This design was run with modified .lib files in place of the original ASAP7 PDK's. Gate delays, capacitances and power were changed (see the excerpt below), so these are not the results of the original ASAP7. The PDK's .lef, .gds and wire RC files are unchanged.

--- src/rtl/mul_sequencer_if.sv ---
// Purpose: bundles the execute-stage request/HI-LO bus and the multiplier link of mul_sequencer.
// Latency: wires only; no state.
// Backpressure: the sequencer drives stall/busy; the requester holds go/write/read until stall drops.
// Ports (modport slave = sequencer side):
//   in : go, is_signed, a, b, write_hi, write_lo, wdata, read_hi, read_lo, mul_product
//   out: hi, lo, busy, stall, mul_a, mul_b, mul_st
// The master side is the execute stage together with the multiplier, which returns mul_product.
interface mul_sequencer_if #(
  parameter int WIDTH = 32
);
  logic               go;
  logic               is_signed;
  logic [WIDTH-1:0]   a;
  logic [WIDTH-1:0]   b;
  logic               write_hi;
  logic               write_lo;
  logic [WIDTH-1:0]   wdata;
  logic               read_hi;
  logic               read_lo;
  logic [WIDTH-1:0]   hi;
  logic [WIDTH-1:0]   lo;
  logic               busy;
  logic               stall;
  logic [WIDTH-1:0]   mul_a;
  logic [WIDTH-1:0]   mul_b;
  logic               mul_st;
  logic [2*WIDTH-1:0] mul_product;

  modport master (
    output go, is_signed, a, b, write_hi, write_lo, wdata, read_hi, read_lo, mul_product,
    input  hi, lo, busy, stall, mul_a, mul_b, mul_st
  );

  modport slave (
    input  go, is_signed, a, b, write_hi, write_lo, wdata, read_hi, read_lo, mul_product,
    output hi, lo, busy, stall, mul_a, mul_b, mul_st
  );
endinterface

--- src/rtl/mul_sequencer.sv ---
// Purpose: MULT/MULTU sequencer around an unsigned multiplier; owns HI/LO and MTHI/MTLO writes.
// Latency: go accepted in cycle 0, new HI/LO visible and busy low from cycle LATENCY+3.
// Backpressure: no queue; stall = busy & any HI/LO request, and the requester holds until busy falls.
// Ports: clk, reset (synchronous, active-high), bus (mul_sequencer_if.slave).
module mul_sequencer #(
  parameter int WIDTH   = 32,
  parameter int LATENCY = 33
) (
  input  logic           clk,
  input  logic           reset,
  mul_sequencer_if.slave bus
);
  localparam int CW = $clog2(LATENCY + 1);
  localparam int PW = 2 * WIDTH;

  typedef enum logic [1:0] {S_IDLE, S_START, S_WAIT, S_FIX} state_t;

  state_t           state;
  state_t           state_nxt;
  logic [CW-1:0]    cnt;
  logic             neg;
  logic [WIDTH-1:0] hi_q;
  logic [WIDTH-1:0] lo_q;
  logic [WIDTH-1:0] mul_a_q;
  logic [WIDTH-1:0] mul_b_q;
  logic [PW-1:0]    product_fixed;

  // Magnitude of a signed operand; the most negative value maps to 2^(WIDTH-1),
  // which still fits as an unsigned WIDTH-bit number.
  function automatic logic [WIDTH-1:0] magnitude(input logic [WIDTH-1:0] v, input logic sgn);
    return (sgn & v[WIDTH-1]) ? (~v + WIDTH'(1)) : v;
  endfunction

  always_comb begin
    state_nxt  = state;
    bus.busy   = 1'b1;
    bus.mul_st = 1'b0;
    case (state)
      S_IDLE: begin
        bus.busy = 1'b0;
        if (bus.go) state_nxt = S_START;
      end
      S_START: begin
        bus.mul_st = 1'b1;
        state_nxt  = S_WAIT;
      end
      // cnt runs 0..LATENCY-1, so WAIT lasts exactly LATENCY cycles.
      S_WAIT:  if (cnt == CW'(LATENCY - 1)) state_nxt = S_FIX;
      S_FIX:   state_nxt = S_IDLE;
      default: state_nxt = S_IDLE;
    endcase
  end

  assign bus.stall = bus.busy &
                     (bus.go | bus.write_hi | bus.write_lo | bus.read_hi | bus.read_lo);

  // Two's-complement negate of the full-width unsigned product when the signs differed.
  assign product_fixed = neg ? (~bus.mul_product + PW'(1)) : bus.mul_product;

  always_ff @(posedge clk) begin
    if (reset) begin
      state   <= S_IDLE;
      cnt     <= '0;
      neg     <= 1'b0;
      hi_q    <= '0;
      lo_q    <= '0;
      mul_a_q <= '0;
      mul_b_q <= '0;
    end else begin
      state <= state_nxt;
      case (state)
        S_IDLE: begin
          // go has priority over MTHI/MTLO in the same cycle.
          if (bus.go) begin
            mul_a_q <= magnitude(bus.a, bus.is_signed);
            mul_b_q <= magnitude(bus.b, bus.is_signed);
            neg     <= bus.is_signed & (bus.a[WIDTH-1] ^ bus.b[WIDTH-1]);
            cnt     <= '0;
          end else begin
            if (bus.write_hi) hi_q <= bus.wdata;
            if (bus.write_lo) lo_q <= bus.wdata;
          end
        end
        S_WAIT:  cnt <= cnt + CW'(1);
        S_FIX:   {hi_q, lo_q} <= product_fixed;
        default: ;
      endcase
    end
  end

  assign bus.hi    = hi_q;
  assign bus.lo    = lo_q;
  assign bus.mul_a = mul_a_q;
  assign bus.mul_b = mul_b_q;
endmodule

--- src/flat_wrapper.sv ---
// flat-port wrapper written by rule: the top's interface ports become plain ports
module mul_sequencer_flat 
#(
  parameter int WIDTH   = 32,
  parameter int LATENCY = 33
)
  (clk, reset, bus_go, bus_is_signed, bus_a, bus_b, bus_write_hi, bus_write_lo, bus_wdata, bus_read_hi, bus_read_lo, bus_mul_product, bus_hi, bus_lo, bus_busy, bus_stall, bus_mul_a, bus_mul_b, bus_mul_st);
  mul_sequencer_if #(.WIDTH(WIDTH)) bus_i ();
  input  logic clk;
  input  logic reset;
  input wire logic [$bits(bus_i.go)-1:0] bus_go;
  input wire logic [$bits(bus_i.is_signed)-1:0] bus_is_signed;
  input wire logic [$bits(bus_i.a)-1:0] bus_a;
  input wire logic [$bits(bus_i.b)-1:0] bus_b;
  input wire logic [$bits(bus_i.write_hi)-1:0] bus_write_hi;
  input wire logic [$bits(bus_i.write_lo)-1:0] bus_write_lo;
  input wire logic [$bits(bus_i.wdata)-1:0] bus_wdata;
  input wire logic [$bits(bus_i.read_hi)-1:0] bus_read_hi;
  input wire logic [$bits(bus_i.read_lo)-1:0] bus_read_lo;
  input wire logic [$bits(bus_i.mul_product)-1:0] bus_mul_product;
  output wire logic [$bits(bus_i.hi)-1:0] bus_hi;
  output wire logic [$bits(bus_i.lo)-1:0] bus_lo;
  output wire logic [$bits(bus_i.busy)-1:0] bus_busy;
  output wire logic [$bits(bus_i.stall)-1:0] bus_stall;
  output wire logic [$bits(bus_i.mul_a)-1:0] bus_mul_a;
  output wire logic [$bits(bus_i.mul_b)-1:0] bus_mul_b;
  output wire logic [$bits(bus_i.mul_st)-1:0] bus_mul_st;
  assign bus_i.go = bus_go;
  assign bus_i.is_signed = bus_is_signed;
  assign bus_i.a = bus_a;
  assign bus_i.b = bus_b;
  assign bus_i.write_hi = bus_write_hi;
  assign bus_i.write_lo = bus_write_lo;
  assign bus_i.wdata = bus_wdata;
  assign bus_i.read_hi = bus_read_hi;
  assign bus_i.read_lo = bus_read_lo;
  assign bus_i.mul_product = bus_mul_product;
  assign bus_hi = bus_i.hi;
  assign bus_lo = bus_i.lo;
  assign bus_busy = bus_i.busy;
  assign bus_stall = bus_i.stall;
  assign bus_mul_a = bus_i.mul_a;
  assign bus_mul_b = bus_i.mul_b;
  assign bus_mul_st = bus_i.mul_st;
  mul_sequencer #(.WIDTH(WIDTH), .LATENCY(LATENCY)) u_core (.clk(clk), .reset(reset), .bus(bus_i));
endmodule
--- config.mk ---
export PLATFORM = asap7
export DESIGN_NAME = mul_sequencer_flat
export DESIGN_NICKNAME = d
export VERILOG_FILES = /design/src/rtl/mul_sequencer_if.sv /design/src/rtl/mul_sequencer.sv /design/src/flat_wrapper.sv
export SDC_FILE = /design/constraint.sdc
export NUM_CORES = 1
export LEC_CHECK = 0
export ABC_AREA = 1
export ABC_CLOCK_PERIOD_IN_PS = 150
export BC_NLDM_LIB_FILES = /design/modified/asap7sc7p5t_AO_RVT_FF_nldm_211120.lib /design/modified/asap7sc7p5t_INVBUF_RVT_FF_nldm_220122.lib /design/modified/asap7sc7p5t_OA_RVT_FF_nldm_211120.lib /design/modified/asap7sc7p5t_SIMPLE_RVT_FF_nldm_211120.lib /design/modified/asap7sc7p5t_SEQ_RVT_FF_nldm_220123.lib
export BUFFER_PORTS_ARGS = -buffer_cell BUFx2_ASAP7_75t_R
export CORE_ASPECT_RATIO = 0.7
export CORE_MARGIN = 1.2
export CORE_UTILIZATION = 41
export CORNER = BC
export CTS_CLUSTER_DIAMETER = 50
export DETAILED_ROUTE_END_ITERATION = 7
export GPL_TIMING_DRIVEN = 0
export SYNTH_ARGS = -nofsm -noshare
export SYNTH_HDL_FRONTEND = slang
export SYNTH_SLANG_ARGS = --single-unit
--- constraint.sdc ---
# times in ps, capacitances in fF
create_clock -name clk -period 150 [get_ports clk]
set_input_delay 22.5 -clock clk [delete_from_list [all_inputs] [get_ports clk]]
set_output_delay 22.5 -clock clk [all_outputs]
set_load 5 [all_outputs]
--- asap7_excerpts/config.mk ---
# Some lines of asap7/config.mk
# A value set with ?= is a default, which the design's own settings replace.
export DONT_USE_CELLS          = *x1p*_ASAP7* *xp*_ASAP7*
export DONT_USE_CELLS          += SDF* ICG*
export IO_PLACER_H             ?= M4
export IO_PLACER_V             ?= M5
export MIN_ROUTING_LAYER       ?= M2
export MIN_CLK_ROUTING_LAYER   ?= M4
export MAX_ROUTING_LAYER       ?= M7
--- asap7_excerpts/tech.lef ---
# Some lines of asap7/lef/asap7_tech_1x_201209.lef
LAYER M1
  TYPE ROUTING ;
  DIRECTION VERTICAL ;
  PITCH 0.036 ;
  WIDTH 0.018 ;
END M1
LAYER M2
  TYPE ROUTING ;
  DIRECTION HORIZONTAL ;
  WIDTH 0.018 ;
  PITCH 0.045 0.036 ;
END M2
LAYER M3
  TYPE ROUTING ;
  DIRECTION VERTICAL ;
  PITCH 0.036 ;
  WIDTH 0.018 ;
END M3
LAYER M4
  TYPE ROUTING ;
  DIRECTION HORIZONTAL ;
  PITCH 0.048 ;
  WIDTH 0.024 ;
END M4
LAYER M5
  TYPE ROUTING ;
  DIRECTION VERTICAL ;
  PITCH 0.048 ;
  WIDTH 0.024 ;
END M5
LAYER M6
  TYPE ROUTING ;
  DIRECTION HORIZONTAL ;
  PITCH 0.064 ;
  WIDTH 0.032 ;
END M6
LAYER M7
  TYPE ROUTING ;
  DIRECTION VERTICAL ;
  PITCH 0.064 ;
  WIDTH 0.032 ;
  TYPE ROUTING ;
  DIRECTION VERTICAL ;
END M7
# Some lines of asap7/lef/asap7sc7p5t_28_R_1x_220121a.lef
SITE asap7sc7p5t
  CLASS CORE ;
  SIZE 0.054 BY 0.270 ;
END asap7sc7p5t
--- asap7_excerpts/setRC.tcl ---
# Some lines of asap7/setRC.tcl
# Resistance in kohm and capacitance in fF, per um of wire. Final timing uses extracted values instead.
set_layer_rc -layer M2 -resistance 4.62311E-02 -capacitance 1.84542E-01
set_layer_rc -layer M3 -resistance 3.63251E-02 -capacitance 1.53955E-01
set_layer_rc -layer M4 -resistance 2.03083E-02 -capacitance 1.89434E-01
set_layer_rc -layer M5 -resistance 1.93005E-02 -capacitance 1.71593E-01
set_layer_rc -layer M6 -resistance 1.18619E-02 -capacitance 1.76146E-01
set_layer_rc -layer M7 -resistance 1.25311E-02 -capacitance 1.47030E-01
set_wire_rc -signal -resistance 3.23151E-02 -capacitance 1.73323E-01
set_wire_rc -clock -resistance 5.13971E-02 -capacitance 1.44549E-01
--- asap7_excerpts/modified/cells.lib ---
/* Modified .lib (not the original ASAP7 values) */
/* An excerpt, not the whole library; the values are the modified ones that the flow read. It holds,
   for a selection of cell families, the type with the most total area after synthesis of the first
   run. It also covers part of the worst setup path after layout of the first run. Delay tables are
   given for some arcs of that path, cut to the rows and columns near its slews and loads. Further
   tables are examples, with their first few index points only. Units and nominal conditions, the
   same in each file, are given once. Everything else is left out. */
/* /design/modified/asap7sc7p5t_AO_RVT_FF_nldm_211120.lib (modified) */
library (asap7sc7p5t_AO_RVT_FF_nldm_211120) {
  delay_model : table_lookup;
  capacitive_load_unit (1,ff);
  leakage_power_unit : "1pW";
  time_unit : "1ps";
  voltage_unit : "1V";
  nom_voltage : 0.77;
  lu_table_template (delay_template_7x7_x1) {
    variable_1 : input_net_transition;
    variable_2 : total_output_net_capacitance;
  }
  power_lut_template (power_template_7x7_x1) {
    variable_1 : input_transition_time;
    variable_2 : total_output_net_capacitance;
  }
  cell (AOI21x1_ASAP7_75t_R) {
    area : 0.11664;
    leakage_power () {
      value : 99.3749;
    }
    pin (Y) {
      direction : output;
      function : "(!A1 * !B) + (!A2 * !B)";
      timing () {
        related_pin : "A1";
        timing_sense : negative_unate;
        timing_type : combinational;
        cell_rise (delay_template_7x7_x1) {
          index_1 ("5, 10, 20");
          index_2 ("0.36, 0.72, 1.44");
          values ( \
            "3.34216, 3.92245, 5.0281", \
            "3.86868, 4.51378, 5.63858", \
            "4.58904, 5.33184, 6.65801" \
          );
        }
      }
      internal_power () {
        related_pin : "B";
        when : "(!A1 * !A2)";
        rise_power (power_template_7x7_x1) {
          index_1 ("5, 10");
          index_2 ("0.36, 0.72, 1.44");
          values ( \
            "0.363776, 0.369132, 0.374698", \
            "0.357654, 0.360625, 0.365867" \
          );
        }
      }
    }
    pin (A1) {
      direction : input;
      capacitance : 1.09102;
      rise_capacitance : 1.07649;
      fall_capacitance : 1.09102;
    }
    pin (A2) {
      direction : input;
      capacitance : 0.958998;
      rise_capacitance : 0.958179;
      fall_capacitance : 0.958998;
    }
    pin (B) {
      direction : input;
      capacitance : 1.09263;
      rise_capacitance : 1.09263;
      fall_capacitance : 1.09043;
    }
  }
}
/* /design/modified/asap7sc7p5t_INVBUF_RVT_FF_nldm_220122.lib (modified) */
library (asap7sc7p5t_INVBUF_RVT_FF_nldm_211120) {
  lu_table_template (delay_template_7x7_x1) {
    variable_1 : input_net_transition;
    variable_2 : total_output_net_capacitance;
  }
  cell (BUFx2_ASAP7_75t_R) {
    area : 0.0729;
    leakage_power () {
      value : 129.598;
    }
    pin (Y) {
      direction : output;
      function : "A";
      timing () {
        related_pin : "A";
        timing_sense : positive_unate;
        timing_type : combinational;
        cell_rise (delay_template_7x7_x1) {
          index_1 ("10, 20, 40");
          index_2 ("5.76, 11.52");
          values ( \
            "12.887, 17.6973", \
            "14.5659, 19.3756", \
            "16.9202, 21.7758" \
          );
        }
        cell_fall (delay_template_7x7_x1) {
          index_1 ("5, 10");
          index_2 ("5.76, 11.52, 23.04");
          values ( \
            "12.041, 16.3451, 24.6895", \
            "13.0394, 17.3421, 25.6958" \
          );
        }
      }
    }
    pin (A) {
      direction : input;
      capacitance : 0.577042;
      rise_capacitance : 0.577042;
      fall_capacitance : 0.576706;
    }
  }
  cell (INVx1_ASAP7_75t_R) {
    area : 0.04374;
    leakage_power () {
      value : 38.161;
    }
    pin (Y) {
      direction : output;
      function : "!A";
      timing () {
        related_pin : "A";
        timing_sense : negative_unate;
        timing_type : combinational;
        cell_rise (delay_template_7x7_x1) {
          index_1 ("5, 10, 20, 40");
          index_2 ("2.88, 5.76");
          values ( \
            "10.6104, 17.9438", \
            "12.2106, 19.5822", \
            "15.5921, 22.9676", \
            "20.7975, 29.6903" \
          );
        }
      }
    }
    pin (A) {
      direction : input;
      capacitance : 0.629019;
      rise_capacitance : 0.628984;
      fall_capacitance : 0.629019;
    }
  }
}
/* /design/modified/asap7sc7p5t_OA_RVT_FF_nldm_211120.lib (modified) */
library (asap7sc7p5t_OA_RVT_FF_nldm_211120) {
  lu_table_template (delay_template_7x7_x1) {
    variable_1 : input_net_transition;
    variable_2 : total_output_net_capacitance;
  }
  power_lut_template (power_template_7x7_x1) {
    variable_1 : input_transition_time;
    variable_2 : total_output_net_capacitance;
  }
  cell (OA21x2_ASAP7_75t_R) {
    area : 0.10206;
    leakage_power () {
      value : 168.118;
    }
    pin (Y) {
      direction : output;
      function : "(A1 * B) + (A2 * B)";
      timing () {
        related_pin : "A2";
        timing_sense : positive_unate;
        timing_type : combinational;
        cell_rise (delay_template_7x7_x1) {
          index_1 ("10, 20, 40");
          index_2 ("1.44, 2.88");
          values ( \
            "9.29186, 10.7137", \
            "10.8185, 12.2367", \
            "12.9072, 14.3624" \
          );
        }
      }
      internal_power () {
        related_pin : "B";
        when : "(!A1 * A2)";
        rise_power (power_template_7x7_x1) {
          index_1 ("5, 10");
          index_2 ("1.44, 2.88");
          values ( \
            "0.240999, 0.252152", \
            "0.23445, 0.244863" \
          );
        }
      }
    }
    pin (A1) {
      direction : input;
      capacitance : 0.587439;
      rise_capacitance : 0.579614;
      fall_capacitance : 0.587439;
    }
    pin (A2) {
      direction : input;
      capacitance : 0.616065;
      rise_capacitance : 0.616065;
      fall_capacitance : 0.616;
    }
    pin (B) {
      direction : input;
      capacitance : 0.604505;
      rise_capacitance : 0.604505;
      fall_capacitance : 0.597789;
    }
  }
}
/* /design/modified/asap7sc7p5t_SIMPLE_RVT_FF_nldm_211120.lib (modified) */
library (asap7sc7p5t_SIMPLE_RVT_FF_nldm_250407) {
  lu_table_template (delay_template_7x7) {
    variable_1 : input_net_transition;
    variable_2 : total_output_net_capacitance;
  }
  cell (AND3x1_ASAP7_75t_R) {
    area : 0.08748;
    cell_leakage_power : 53.5203;
    leakage_power () {
      value : 53.5203;
    }
    pin (Y) {
      direction : output;
      function : "(A * B * C)";
      timing () {
        related_pin : "A";
        timing_sense : positive_unate;
        timing_type : combinational;
        cell_fall (delay_template_7x7) {
          index_1 ("10, 20");
          index_2 ("0.72, 1.44");
          values ( \
            "7.714, 8.95941", \
            "9.27985, 10.5706" \
          );
        }
      }
    }
    pin (A) {
      direction : input;
      capacitance : 0.463859;
      rise_capacitance : 0.46322;
      fall_capacitance : 0.463859;
    }
    pin (B) {
      direction : input;
      capacitance : 0.434837;
      rise_capacitance : 0.434837;
      fall_capacitance : 0.426906;
    }
    pin (C) {
      direction : input;
      capacitance : 0.458246;
      rise_capacitance : 0.458246;
      fall_capacitance : 0.449769;
    }
  }
  cell (NAND2x1_ASAP7_75t_R) {
    area : 0.08748;
    cell_leakage_power : 78.1344;
    leakage_power () {
      value : 78.1344;
    }
    pin (Y) {
      direction : output;
      function : "(!A) + (!B)";
      timing () {
        related_pin : "A";
        timing_sense : negative_unate;
        timing_type : combinational;
        cell_rise (delay_template_7x7) {
          index_1 ("5, 10, 20");
          index_2 ("0.72, 1.44");
          values ( \
            "7.98759, 10.0499", \
            "9.6758, 11.7504", \
            "12.6631, 15.1316" \
          );
        }
      }
    }
    pin (A) {
      direction : input;
      capacitance : 0.971082;
      rise_capacitance : 0.971082;
      fall_capacitance : 0.940779;
    }
    pin (B) {
      direction : input;
      capacitance : 0.972495;
      rise_capacitance : 0.971046;
      fall_capacitance : 0.972495;
    }
  }
  cell (NOR2x1_ASAP7_75t_R) {
    area : 0.08748;
    cell_leakage_power : 48.1665;
    leakage_power () {
      value : 48.1665;
    }
    pin (Y) {
      direction : output;
      function : "(!A * !B)";
      timing () {
        related_pin : "A";
        timing_sense : negative_unate;
        timing_type : combinational;
        cell_rise (delay_template_7x7) {
          index_1 ("5, 10");
          index_2 ("0.72, 1.44");
          values ( \
            "5.14832, 6.5817", \
            "6.07307, 7.5522" \
          );
        }
      }
    }
    pin (A) {
      direction : input;
      capacitance : 1.18749;
      rise_capacitance : 1.1475;
      fall_capacitance : 1.18749;
    }
    pin (B) {
      direction : input;
      capacitance : 1.20357;
      rise_capacitance : 1.20357;
      fall_capacitance : 1.20143;
    }
  }
  cell (OR4x1_ASAP7_75t_R) {
    area : 0.10206;
    cell_leakage_power : 80.5823;
    leakage_power () {
      value : 80.5823;
    }
    pin (Y) {
      direction : output;
      function : "(A) + (B) + (C) + (D)";
      timing () {
        related_pin : "A";
        timing_sense : positive_unate;
        timing_type : combinational;
        cell_rise (delay_template_7x7) {
          index_1 ("5, 10");
          index_2 ("0.72, 1.44");
          values ( \
            "7.8539, 9.47552", \
            "8.97608, 10.5997" \
          );
        }
      }
    }
    pin (A) {
      direction : input;
      capacitance : 0.663499;
      rise_capacitance : 0.663499;
      fall_capacitance : 0.661934;
    }
    pin (B) {
      direction : input;
      capacitance : 0.619781;
      rise_capacitance : 0.608165;
      fall_capacitance : 0.619781;
    }
    pin (C) {
      direction : input;
      capacitance : 0.618457;
      rise_capacitance : 0.605663;
      fall_capacitance : 0.618457;
    }
    pin (D) {
      direction : input;
      capacitance : 0.636747;
      rise_capacitance : 0.622837;
      fall_capacitance : 0.636747;
    }
  }
  cell (XOR2x2_ASAP7_75t_R) {
    area : 0.16038;
    cell_leakage_power : 176.646;
    leakage_power () {
      value : 176.646;
    }
    pin (Y) {
      direction : output;
      function : "(A * !B) + (!A * B)";
      timing () {
        related_pin : "A";
        timing_sense : non_unate;
        timing_type : combinational;
        cell_rise (delay_template_7x7) {
          index_1 ("5, 10");
          index_2 ("1.44, 2.88");
          values ( \
            "14.0825, 15.6586", \
            "14.9771, 16.5557" \
          );
        }
      }
    }
    pin (A) {
      direction : input;
      capacitance : 1.07549;
      rise_capacitance : 0.992217;
      fall_capacitance : 1.07549;
    }
    pin (B) {
      direction : input;
      capacitance : 1.16828;
      rise_capacitance : 1.16828;
      fall_capacitance : 1.16122;
    }
  }
}
/* /design/modified/asap7sc7p5t_SEQ_RVT_FF_nldm_220123.lib (modified) */
library (asap7sc7p5t_SEQ_RVT_FF_nldm_220123) {
  lu_table_template (delay_template_7x7) {
    variable_1 : input_net_transition;
    variable_2 : total_output_net_capacitance;
  }
  power_lut_template (passive_power_template_7x1) {
    variable_1 : input_transition_time;
  }
  cell (DFFHQNx1_ASAP7_75t_R) {
    area : 0.2916;
    leakage_power () {
      value : 108.503;
    }
    pin (QN) {
      direction : output;
      function : "IQN";
    }
    pin (CLK) {
      direction : input;
      capacitance : 0.417608;
      rise_capacitance : 0.413959;
      fall_capacitance : 0.417608;
      internal_power () {
        when : "(!D * !QN)";
        fall_power (passive_power_template_7x1) {
          index_1 ("5, 10");
          values ( \
            "0.795632, 0.78921" \
          );
        }
      }
    }
    pin (D) {
      direction : input;
      capacitance : 0.49708;
      rise_capacitance : 0.49708;
      fall_capacitance : 0.495405;
    }
    ff (IQN,IQNN) {
      clocked_on : "CLK";
      next_state : "!D";
    }
  }
  cell (DFFHQNx2_ASAP7_75t_R) {
    area : 0.30618;
    pin (QN) {
      direction : output;
      function : "IQN";
      timing () {
        related_pin : "CLK";
        timing_sense : non_unate;
        timing_type : rising_edge;
        cell_fall (delay_template_7x7) {
          index_1 ("5, 10, 20");
          index_2 ("1.44, 2.88, 5.76");
          values ( \
            "36.7156, 40.4748, 46.4751", \
            "38.1375, 41.8943, 47.8963", \
            "40.653, 44.4091, 50.4105" \
          );
        }
      }
    }
    pin (CLK) {
      direction : input;
      capacitance : 0.417567;
      rise_capacitance : 0.413932;
      fall_capacitance : 0.417567;
    }
    pin (D) {
      direction : input;
      capacitance : 0.497242;
      rise_capacitance : 0.497242;
      fall_capacitance : 0.495546;
    }
    ff (IQN,IQNN) {
      clocked_on : "CLK";
      next_state : "!D";
    }
  }
}
The following results are with the modified .lib, not the original.
**Word-level counts from Yosys, hierarchy flattened**

Cells that the tools add are included.

- Bits in registers: 137
- Output and inout port bits: 131
- Word-level logic and storage cells: 56

- $add $sub $neg: 4
- Equal/unequal tests: 9
- Multiplexer cells: 16
- Bitwise logic cells: 12
- Reduce and logical (&&, ||, !) cells: 8

Operators by type and width:

| operator | count |
|---|---|
| 32-bit two-way mux | 6 |
| 32-bit case mux with 2 select lines | 2 |
| 32-bit by 1-bit adder with 32-bit output (second input constant) | 2 |
| 64-bit by 1-bit adder with 64-bit output (second input constant) | 1 |
| 64-bit two-way mux | 1 |
| 32-bit NOT | 2 |
| 64-bit NOT | 1 |
| 6-bit case mux with 2 select lines | 1 |
| 2-bit != test (second input constant) | 4 |
| 2-bit case mux with 4 select lines | 1 |
| 6-bit by 1-bit adder with 6-bit output (second input constant) | 1 |
| 6-bit equality test (second input constant) | 1 |
| 6-bit two-way mux | 1 |
| 2-bit AND reduction | 3 |
| 3-bit AND reduction | 2 |
| 1-bit bitwise AND | 4 |
| 2-bit equality test (second input constant) | 2 |
| 2-bit two-way mux | 2 |
| 1-bit OR | 4 |
| 2-bit nonzero test | 2 |
| 2-bit by 1-bit equality test with 1-bit output (second input constant) | 1 |
| 2-bit logical NOT | 1 |
| 1-bit two-way mux | 2 |
| 2-bit by 1-bit != test with 1-bit output (second input constant) | 1 |
| 1-bit bitwise XOR | 1 |

**Logic depth before layout (Yosys ltp)**

Gate-level depths: netlist of the first run.

- Depth in word-level cells: 5
- Gate-level depth with buffers: 10
- Mapped depth without buffers: 9

**Worst setup path after synthesis of the first run**

OpenSTA, ideal clock, no wires.

- Path type: register to register
- Start point: register u_core.state[0]
- End point: register u_core.lo_q[0], in the netlist u_core.bus.lo[0]
- Arrival: 126.6 ps
- Path slack: 9.9 ps
- Cell stages (with the launch flop): 7
- Period minus slack after synthesis: 140.1 ps
- Cells stage by stage: DFFHQNx1 > NOR2x2 > INVx2 > BUFx2 > BUFx2 > AND3x1 > OA21x2

- Longest elaborated chain between the ends: 3

RTL lines:

| item | line | text |
|---|---|---|
| start: declaration | mul_sequencer.sv:18 | `state_t state;` |
| start signal: assignment | mul_sequencer.sv:70 | `state <= state_nxt;` |
| 2-bit equality test or 2-bit logical NOT (tied branches) | mul_sequencer.sv:71 | `case (state)` |
| 2-bit nonzero test (no line) or 2-bit != test (tied branches) | - |  |
| 3-bit AND reduction (no line) | - |  |
| end signal: assignment | mul_sequencer.sv:81 | `if (bus.write_lo) lo_q <= bus.wdata;` |
| end signal: assignment | mul_sequencer.sv:85 | `S_FIX: {hi_q, lo_q} <= product_fixed;` |
| end: declaration | mul_sequencer.sv:23 | `logic [WIDTH-1:0] lo_q;` |

Parallel ways exist; a longest one is shown, timed or not.
A chain may end at the register's enable or synchronous reset.

**Worst setup path in the final report of the first run**

- Start point: register u_core.state[1]
- End point: register u_core.mul_b_q[20], in the netlist u_core.bus.mul_b[20]

- Longest elaborated chain between the ends: 2

RTL lines:

| item | line | text |
|---|---|---|
| 2-bit logical NOT | mul_sequencer.sv:71 |  |
| 2-bit AND reduction (no line) | - |  |
| end signal: assignment | mul_sequencer.sv:76 | `mul_b_q <= magnitude(bus.b, bus.is_signed);` |
| end: declaration | mul_sequencer.sv:25 | `logic [WIDTH-1:0] mul_b_q;` |

No other way between the ends.

**Use of the excerpt's cells after synthesis of the first run**

Cells by type:

| cell | count | area of all instances (um^2) |
|---|---|---|
| DFFHQNx1 | 137 | 39.949 |
| AOI21x1 | 150 | 17.496 |
| OA21x2 | 162 | 16.534 |
| INVx1 | 250 | 10.935 |
| AND3x1 | 118 | 10.323 |
| NOR2x1 | 94 | 8.223 |
| XOR2x2 | 44 | 7.057 |
| NAND2x1 | 74 | 6.474 |
| BUFx2 | 61 | 4.447 |
| OR4x1 | 1 | 0.102 |
| other types (24) | 366 | 38.141 |
| total | 1457 | 159.680 |

**Slew, load and delay along the final worst setup path of the first run**

Loads are pin plus wire capacitance. Wire resistance can move a delay away from a plain table lookup.

- Path type: register to register
- Launch clock arrival: 37.2 ps

Arcs:

| cell | timing arc | edges | input wire delay (ps) | slew at the input (ps) | load (fF) | arc delay (ps) |
|---|---|---|---|---|---|---|
| DFFHQNx2 | CLK -> QN | rise -> fall | 0.0 | 6.4 | 2.92 | 40.9 |
| AND3x1 | A -> Y | fall -> fall | 0.2 | 19.4 | 0.64 | 9.0 |
| BUFx2 | A -> Y | fall -> fall | 0.0 | 3.8 | 6.56 | 11.5 |
| INVx1 | A -> Y | fall -> rise | 1.7 | 14.1 | 5.33 | 19.5 |
| BUFx2 | A -> Y | rise -> rise | 0.1 | 34.3 | 8.27 | 17.3 |
| BUFx2 | A -> Y | rise -> rise | 2.2 | 19.8 | 9.34 | 15.4 |
| OA21x2 | A2 -> Y | rise -> rise | 3.9 | 24.1 | 0.70 | 10.5 |

- Arrival: 169.7 ps
- Required time: 175.9 ps
- Path slack: 6.2 ps

The following results are with the modified .lib, not the original.
==> results.ini, run 1 <==
[drt]
wl_per_cell_um=2.62
vias=14800
drc=0
first_pass_iters=4
wirelength_um=5250
dr_wl_m3_um=2140
viasPerCell=7.35
drt-m2-wl_um=2210
postRouteAntennaNets=0
wl_m4_um=617
drt-initial-drc-count=170

[setup_path]
critPathMaxFanout=10
required_ps=176
path_class=reg2reg
worst_ep_arrival_time_ps=170
end_kind=register
cp-start-kind=register

[layout]
drive_gt1_share_pct=45.7
fin_nets=2043
fillCellCount=2228
diodes=0
utilization_pct=52.4
syn2layout_area_growth_pct=25.2
stdcell_count=2008

[cts]
clkTransAtPathRegs_ps=8
cts_buffer_depth=2
cts-root-buf=BUFx8
clock_sinks=137
clk_latency_ps=37
tritoncts=done
numCtsBuffers=17
htreeDepth=4

[yosys]
avgSynthCellArea_um2=0.110
async_reset_ff_share_pct=0
synthFlopType=DFFHQNx1
synth_nets=1625
yosys.area.top_type=DFFHQNx1
ys_ff_latch=137
ys_top_cells_by_count=250 x INVx1, 162 x OA21x2, 150 x AOI21x1, 137 x DFFHQNx1, 118 x AND3x1
synth.most_common_cell=INVx1
yosysWarningCount=1
synth_top_cell_area_share_pct=25.0
synth_seq_area_share_pct=25.0
ys_types=34
synthCells=1457
synth_area_um2=160
synth_area_leaders=DFFHQNx1 25%, AOI21x1 11%, OA21x2 10%

[timing]
hold_viol=0
drv_slew=0
period_share_pct=95.9
clock-skew-final_ps=4.46
timing.fmax_mhz=6950
rsz0062_at_grt=false
setup_violations=0
worst-slew-pin-transition_ps=45.9
fin_crit_ps=144
slew_headroom_pct=85.6

[power_and_ir_drop]
ir_drop_mv=15.7
powerDensity_nw_per_um2=32500
leakagePower_nw=148

[global_route]
grt_max_degree=17
grt_pass1_vias=13300
grt_use_total_pct=12.6
overflow=0
grt_pass1_wl_um=7580

[run]
cap_violations=0

[floorplanning]
rows=60
core_um2=381
die_w_um=26.0
die_y_um=18.9
initial_core_util_pct=41.9
dieArea_um2=491
num_io_pins=299

[placement]
dp_hpwl_um=4330
placed_cells=1873
io_buffers=296
place.gp.congestion=0.635

[run_status]
status=complete, no violations

[min_path]
hp-class=in2reg

worst max-delay path, cell delays in order (launching register included):
cell      delay [ps]
DFFHQNx2          41
AND3x1             9
BUFx2             11
INVx1             20
BUFx2             17
BUFx2             15
OA21x2            11
state kept, by name (all words and copies together), names as in the netlist:
name              cells
u_core.state          2
u_core.cnt            6
u_core.bus.lo        32
u_core.bus.mul_a     32
u_core.neg            1
u_core.bus.mul_b     32
u_core.bus.hi        32
through the flow:
step | hold WS [ps] | setup TNS (ps) | setup slack (ps) | power (mW) | area, um2
after floorplan | 20.7 | 0 | 9.88 | 3.18 | 160
after global placement | 29.2 | -356 | -10.2 | 3.75 | 185
after detailed placement | 29.2 | -328 | -9.63 | 3.75 | 185
after CTS | 0.0553 | 0 | 1.37 | 6.51 | 199
after global routing | 0.127 | 0 | 3.84 | 6.64 | 200
final | 1.26 | 0 | 6.19 | 6.51 | 200
layout make-up:
class                      count  area (um2)  share of cell area, %
clock buffer                  25        6.79                   3.40
buffer                        66        5.12                   2.56
timing repair buffer         399        29.3                   14.7
sequential                   137        40.0                   20.0
clock inverter                 7       0.539                  0.270
tap                          120        3.50                   1.75
inverter                     253        11.1                   5.57
multi-input combinational   1001         104                   51.8
timing repair:
item | in CTS | in global routing
pin swaps | 0 | 1
setup endpoints to repair | 82 | 38
setup buffers | 4 | 4
hold buffers | 95 | 0
resized for setup | 2 | 6
endpoints found under the hold margin | 65 | 0
cell families after synthesis:
kind of cell           share of synthesized area (%)
XOR/XNOR                                        5.96
AO/OA/AOI/OAI                                   34.0
buffers and inverters                           10.1
flip-flops                                      25.0
AND/OR/NAND/NOR                                 24.9
path summary, 6_finish.rpt:
kind | slack (ps) | end | startpoint | depth (start not counted)
max reg2reg | 6 | u_core.bus.mul_b[20] | u_core.state[1] | 6
min reg2reg | 33 | u_core.bus.mul_b[24] | u_core.bus.mul_b[24] | 2
max | 6 | u_core.bus.mul_b[20] | u_core.state[1] | 6
min | 1 | u_core.bus.hi[24] | bus_mul_product[56] | 5
cell usage in the layout, fill, tap and decap left out, drive strengths merged, types with 59 or more instances in the layout:
master	count
BUF	490
INV	260
OA21	162
AOI21	150
DFFHQN	137
AND3	121
AND2	120
AO21	110
NOR2	99
NAND2	76
OAI21	59
metal layers:
| layer | part of all wire (%) | global-route usage, % |
|---|---|---|
| M2 | 42 | 31.7 |
| M3 | 41 | 21.2 |
| M6 | 0.095 | 0 |
| M7 | 0 | 0 |
| M5 | 5.3 | 4.22 |
| M4 | 12 | 4.93 |
power breakdown:
group          switching (mW)  internal, mW  total [mW]  leakage (nW)
sequential             0.0436          1.74        1.78          16.1
clock                   0.646          2.02        2.67          10.5
combinational            1.02          1.03        2.05           121
(Power assumes the default switching activity.)
==> run 2: changes to the inputs <==
==> constraint.sdc (replaced) <==
# times in ps, capacitances in fF
create_clock -name clk -period 150 [get_ports clk]
set_input_delay 0 -clock clk [delete_from_list [all_inputs] [get_ports clk]]
set_output_delay 0 -clock clk [all_outputs]
set_load 5 [all_outputs]
The following results are with the modified .lib, not the original.
==> run 2 against run 1 <==
  * The flow now finishes with violations (negative hold slack)
  * Non-clock buffer count up 507
  * Combinational power up 24%
  * Clock power about the same
  * Fmax down 4.1%
  * Largest power group unchanged
==> results.ini, run 2 (synthesis results as in run 1) <==
[cts]
cts_buffer_depth=2
numCtsBuffers=17
tritoncts=done
cts-root-buf=BUFx8
clkTransAtPathRegs_ps=7
clk_latency_ps=37
htreeDepth=4
clock_sinks=137

[layout]
multi_input_area_um2=104
fin_area_um2=237
final_cell_mix=964 x BUFx2, 250 x INVx1, 162 x OA21x2
drive_gt1_share_pct=57.1
final_common_cell=BUFx2
seq_area_um2=40.0
fin_nets=2550
diodes=0
syn2layout_area_growth_pct=48.2
fillCellCount=2169

[power_and_ir_drop]
ir_drop_mv=14.0
leakagePower_nw=185
powerDensity_nw_per_um2=29600

[setup_path]
crit_chain=BUFx6f -> AND3x1 -> BUFx2 -> INVx1 -> BUFx2 -> BUFx2 -> OA21x2
cpMostUsedCell=BUFx2
worst_ep_arrival_time_ps=175
cp_top_family=buffers and inverters
critPathBufInv=5
r2r_cells=7
rrSetupSlack_ps=0.04
cp-start-kind=register
max_stage_delay_ps=37
r2r_end=u_core.bus.mul_b[20]
required_ps=175
reg2reg_from=u_core.state[1]
cp_slowest_cell=DFFHQNx2
path_class=reg2reg
critPathMaxFanout=10
end_kind=register

[floorplanning]
dieArea_um2=491
die_w_um=26.0
num_io_pins=299
rows=60
core_um2=381
die_y_um=18.9
initial_core_util_pct=41.9

[timing]
timing.fmax_mhz=6670
slew_headroom_pct=85.1
period_share_pct=100
rsz0062_at_grt=false
clock-skew-final_ps=4.62
worst-slew-pin-transition_ps=47.7
hold_viol=2
fin_crit_ps=150
finalSetupTns_ps=0
holdWs_ps=-0.517
setup_violations=0
drv_slew=0

[global_route]
grt_max_degree=17
grt_pass1_vias=15000
overflow=0
grt_use_total_pct=13.2
grt_pass1_wl_um=8100

[drt]
drc=0
postRouteAntennaNets=0
viasPerCell=6.83
wl_m4_um=745
vias=17200
wirelength_um=5770
first_pass_iters=4
dr_wl_m3_um=2510
drt-m2-wl_um=2230
drt-initial-drc-count=218
wl_per_cell_um=2.29

[placement]
place.gp.congestion=0.635
io_buffers=296
dp_hpwl_um=4330
place_area_um2=185

[min_path]
hp-class=in2reg
hold_path_end=u_core.bus.lo[16]
min_from=bus_wdata[16]
whs_path_depth=6

[run_status]
violations=negative hold slack
status=finished, violations left

[run]
cap_violations=0

## run 2: cell types whose count changed in the layout (fill, tap and decap cells not counted)
cell,change
BUFx2,+514
BUFx6f,-1
BUFx3,-6
INVx1,+2
INVx2,-2
## run 2: worst max path at each step
stage / startpoint / to / cells past startpoint / slack [ps]
floorplan: u_core.state[0] / u_core.bus.lo[0] / 6 / 10
global placement: u_core.state[0] / u_core.bus.hi[28] / 7 / -10
detailed placement: u_core.state[0] / u_core.bus.hi[28] / 7 / -10
CTS: u_core.state[1] / u_core.bus.mul_b[4] / 6 / 1
global route: u_core.state[1] / u_core.bus.mul_a[15] / 9 / 0.3
finish: u_core.state[1] / u_core.bus.mul_b[20] / 7 / 0.04
## run 2: worst reg2reg max path: stages, from the launching register on
cell and delay, ps:
DFFHQNx2 37, BUFx6f 10, AND3x1 8, BUFx2 12, INVx1 21, BUFx2 18, BUFx2 18, OA21x2 14
## run 2: power by group
part           internal (mW)  switching, mW  total [mW]
clock network           2.02          0.647        2.67
logic                   1.43           1.12        2.55
registers               1.74         0.0434        1.78
total                   5.20           1.81        7.00
## run 2: repair_timing
action / 4_1_cts / 5_1_grt
endpoints found under the hold margin: 131 / 99
pin swaps: 1 / 0
hold buffers: 384 / 221
endpoints found under the setup margin: 79 / 50
setup buffers: 4 / 1
resized for setup: 2 / 0
## run 2: layout make-up
type	instances	area share [%]
buffer	66	2.14
timing repair buffer	906	28.0
multi-input combinational	1001	43.7
tap	120	1.48
clock inverter	7	0.228
inverter	253	4.69
clock buffer	25	2.87
sequential	137	16.9
## run 2: metrics by stage
step	setup WS [ps]	power (mW)	std cells	utilization [%]
2_1_floorplan	9.88	3.18	1457	-
3_3_place_gp	-10.2	3.75	1873	48.4
3_5_place_dp	-9.63	3.75	1873	48.4
4_1_cts	1.43	6.80	2293	57.8
5_1_grt	0.266	7.15	2515	62.1
6_report	0.0447	7.00	2515	62.1
## run 2: layer usage
layer	track usage, %	share of wire [%]
M2	32.6	39
M3	23.4	44
M5	4.51	4.7
M7	0	0
M4	4.81	13
M6	0	0.14
==> run 3: changes to the inputs <==
--- a/config.mk
+++ b/config.mk
@@ -9,6 +9,8 @@
 export ABC_CLOCK_PERIOD_IN_PS = 150
 export BC_NLDM_LIB_FILES = /design/modified/asap7sc7p5t_AO_RVT_FF_nldm_211120.lib /design/modified/asap7sc7p5t_INVBUF_RVT_FF_nldm_220122.lib /design/modified/asap7sc7p5t_OA_RVT_FF_nldm_211120.lib /design/modified/asap7sc7p5t_SIMPLE_RVT_FF_nldm_211120.lib /design/modified/asap7sc7p5t_SEQ_RVT_FF_nldm_220123.lib
 export BUFFER_PORTS_ARGS = -buffer_cell BUFx2_ASAP7_75t_R
+export CELL_PAD_IN_SITES_DETAIL_PLACEMENT = 0
+export CELL_PAD_IN_SITES_GLOBAL_PLACEMENT = 1
 export CORE_ASPECT_RATIO = 0.7
 export CORE_MARGIN = 1.2
 export CORE_UTILIZATION = 41
@@ -16,6 +18,7 @@
 export CTS_CLUSTER_DIAMETER = 50
 export DETAILED_ROUTE_END_ITERATION = 7
 export GPL_TIMING_DRIVEN = 0
+export PLACE_DENSITY_LB_ADDON = 0.1
 export SYNTH_ARGS = -nofsm -noshare
 export SYNTH_HDL_FRONTEND = slang
 export SYNTH_SLANG_ARGS = --single-unit
The following results are with the modified .lib, not the original.
==> run 3 against run 2 <==
  * The flow still finishes with violations (negative hold slack)
  * Worst setup slack improved by 2.0 ps
  * Critical endpoint is now u_core.bus.hi[25]
  * Sequential power about the same
  * Non-clock buffer count down 4
  * Sequential cell count unchanged
  * Cell area down 0.15%
  * Fmax grew 1.4%
  * Global-route usage decreased by 0.14 points
  * Sequential share of layout area barely moved
  * First-iteration DRC count decreased by 2.8%
==> results.ini, run 3 (synthesis results as in run 1) <==
[setup_path]
reg2reg_from=u_core.state[0]
worst_ep_arrival_time_ps=173
r2r_cells=8
critPathLaunch=u_core.state[0]
end_kind=register
path_class=reg2reg
critPathMaxFanout=10
cp-start-kind=register
required_ps=175

[cts]
cts-root-buf=BUFx8
numCtsBuffers=17
clk_latency_ps=36
htreeDepth=4
clkTransAtPathRegs_ps=6
tritoncts=done
cts_buffer_depth=2
clock_sinks=137

[global_route]
grt_max_degree=17
grt_pass1_vias=14500
grt_use_total_pct=13.1
overflow=0
grt_pass1_wl_um=7990

[timing]
timing.fmax_mhz=6760
finalWorstSetupSlack_ps=2.09
drv_slew=0
hold_viol=1
holdWs_ps=-0.310
slew_headroom_pct=86.4
setup_violations=0
finalSetupTns_ps=0
fin_crit_ps=148
clock-skew-final_ps=4.45
worst-slew-pin-transition_ps=43.5
period_share_pct=98.6

[layout]
final_cell_mix=956 x BUFx2, 250 x INVx1, 162 x OA21x2
syn2layout_area_growth_pct=48.0
final_common_cell=BUFx2
fin_area_um2=236
drive_gt1_share_pct=57.0
diodes=0
fin_nets=2546
fillCellCount=2241

[power_and_ir_drop]
finalPower_mw=6.99
ir_drop_mv=17.2
powerDensity_nw_per_um2=29600
leakagePower_nw=183

[min_path]
min_from=bus_mul_product[13]
whs_path_depth=7
hp-class=in2reg

[floorplanning]
rows=60
die_w_um=26.0
dieArea_um2=491
initial_core_util_pct=41.9
die_y_um=18.9
core_um2=381
num_io_pins=299

[drt]
vias=17000
viasPerCell=6.78
drc=0
postRouteAntennaNets=0
wl_per_cell_um=2.26
first_pass_iters=4
wirelength_um=5690
drt-initial-drc-count=212

[run_status]
violations=negative hold slack
status=finished, violations left

[placement]
place_area_um2=185
io_buffers=296
dp_hpwl_um=4330
place.gp.congestion=0.622
dpl_worst_slack_ps=-7.39

[run]
cap_violations=0

## run 3: cell types whose count changed in the layout (fill, tap and decap cells not counted), moves of 2 or more
cell,previous run,this run
BUFx2,964,956
INVx2,3,7
BUFx8,5,3
BUFx3,6,10
## run 3: metal layers
layer	up-vias	wire, um	track usage [%]
M7	-	0	0
M6	0	0	0
M5	0	235	3.84
M4	254	682	4.61
M3	1261	2400	22.5
M2	8924	2370	33.7
M1	6585	-	-
## run 3: final timing paths
path	slack, ps	end
worst max-delay path	2	u_core.bus.hi[25]
worst min-delay path	-0.3	u_core.bus.lo[13]
worst max register to register	2	u_core.bus.hi[25]
worst min register to register	36	u_core.cnt[5]
## run 3: power breakdown
group	internal [mW]	switching (mW)
Clock	2.01	0.641
Sequential	1.74	0.0436
Combinational	1.44	1.11
## run 3: layout make-up
cell class	instances	area, um2	area share [%]
Clock inverter	9	0.598	0.253
Buffer	66	5.07	2.15
Multi-Input combinational cell	1001	104	43.8
Timing Repair Buffer	902	65.9	27.9
Clock buffer	23	6.69	2.83
Tap cell	120	3.50	1.48
Sequential cell	137	40.0	16.9
Inverter	253	11.1	4.70
## run 3: stage by stage
step / std cells / hold slack, ps / utilization [%]
floorplan: 1457 / -1.75 / -
global placement: 1873 / 6.45 / 48.4
detailed placement: 1873 / 6.75 / 48.4
CTS: 2290 / -25.5 / 57.7
global route: 2511 / -0.319 / 62.0
finish: 2511 / -0.310 / 62.0
## run 3: worst max-delay path, stage by stage, from the launching register on
cell,delay (ps)
DFFHQNx2,40
AND2x4,12
AND3x1,13
BUFx6f,9
NOR2x2,14
BUFx2,18
OA21x2,11
AOI21x1,4
BUFx2,8
## run 3: what timing repair did
action                                  in CTS  in global routing
gates cloned                                 0                  0
endpoints found under the setup margin      82                 42
hold endpoints to repair                   132                100
gates resized for setup                      2                  1
pin swaps                                    0                  1
hold buffers                               383                216
setup buffers                                2                  5
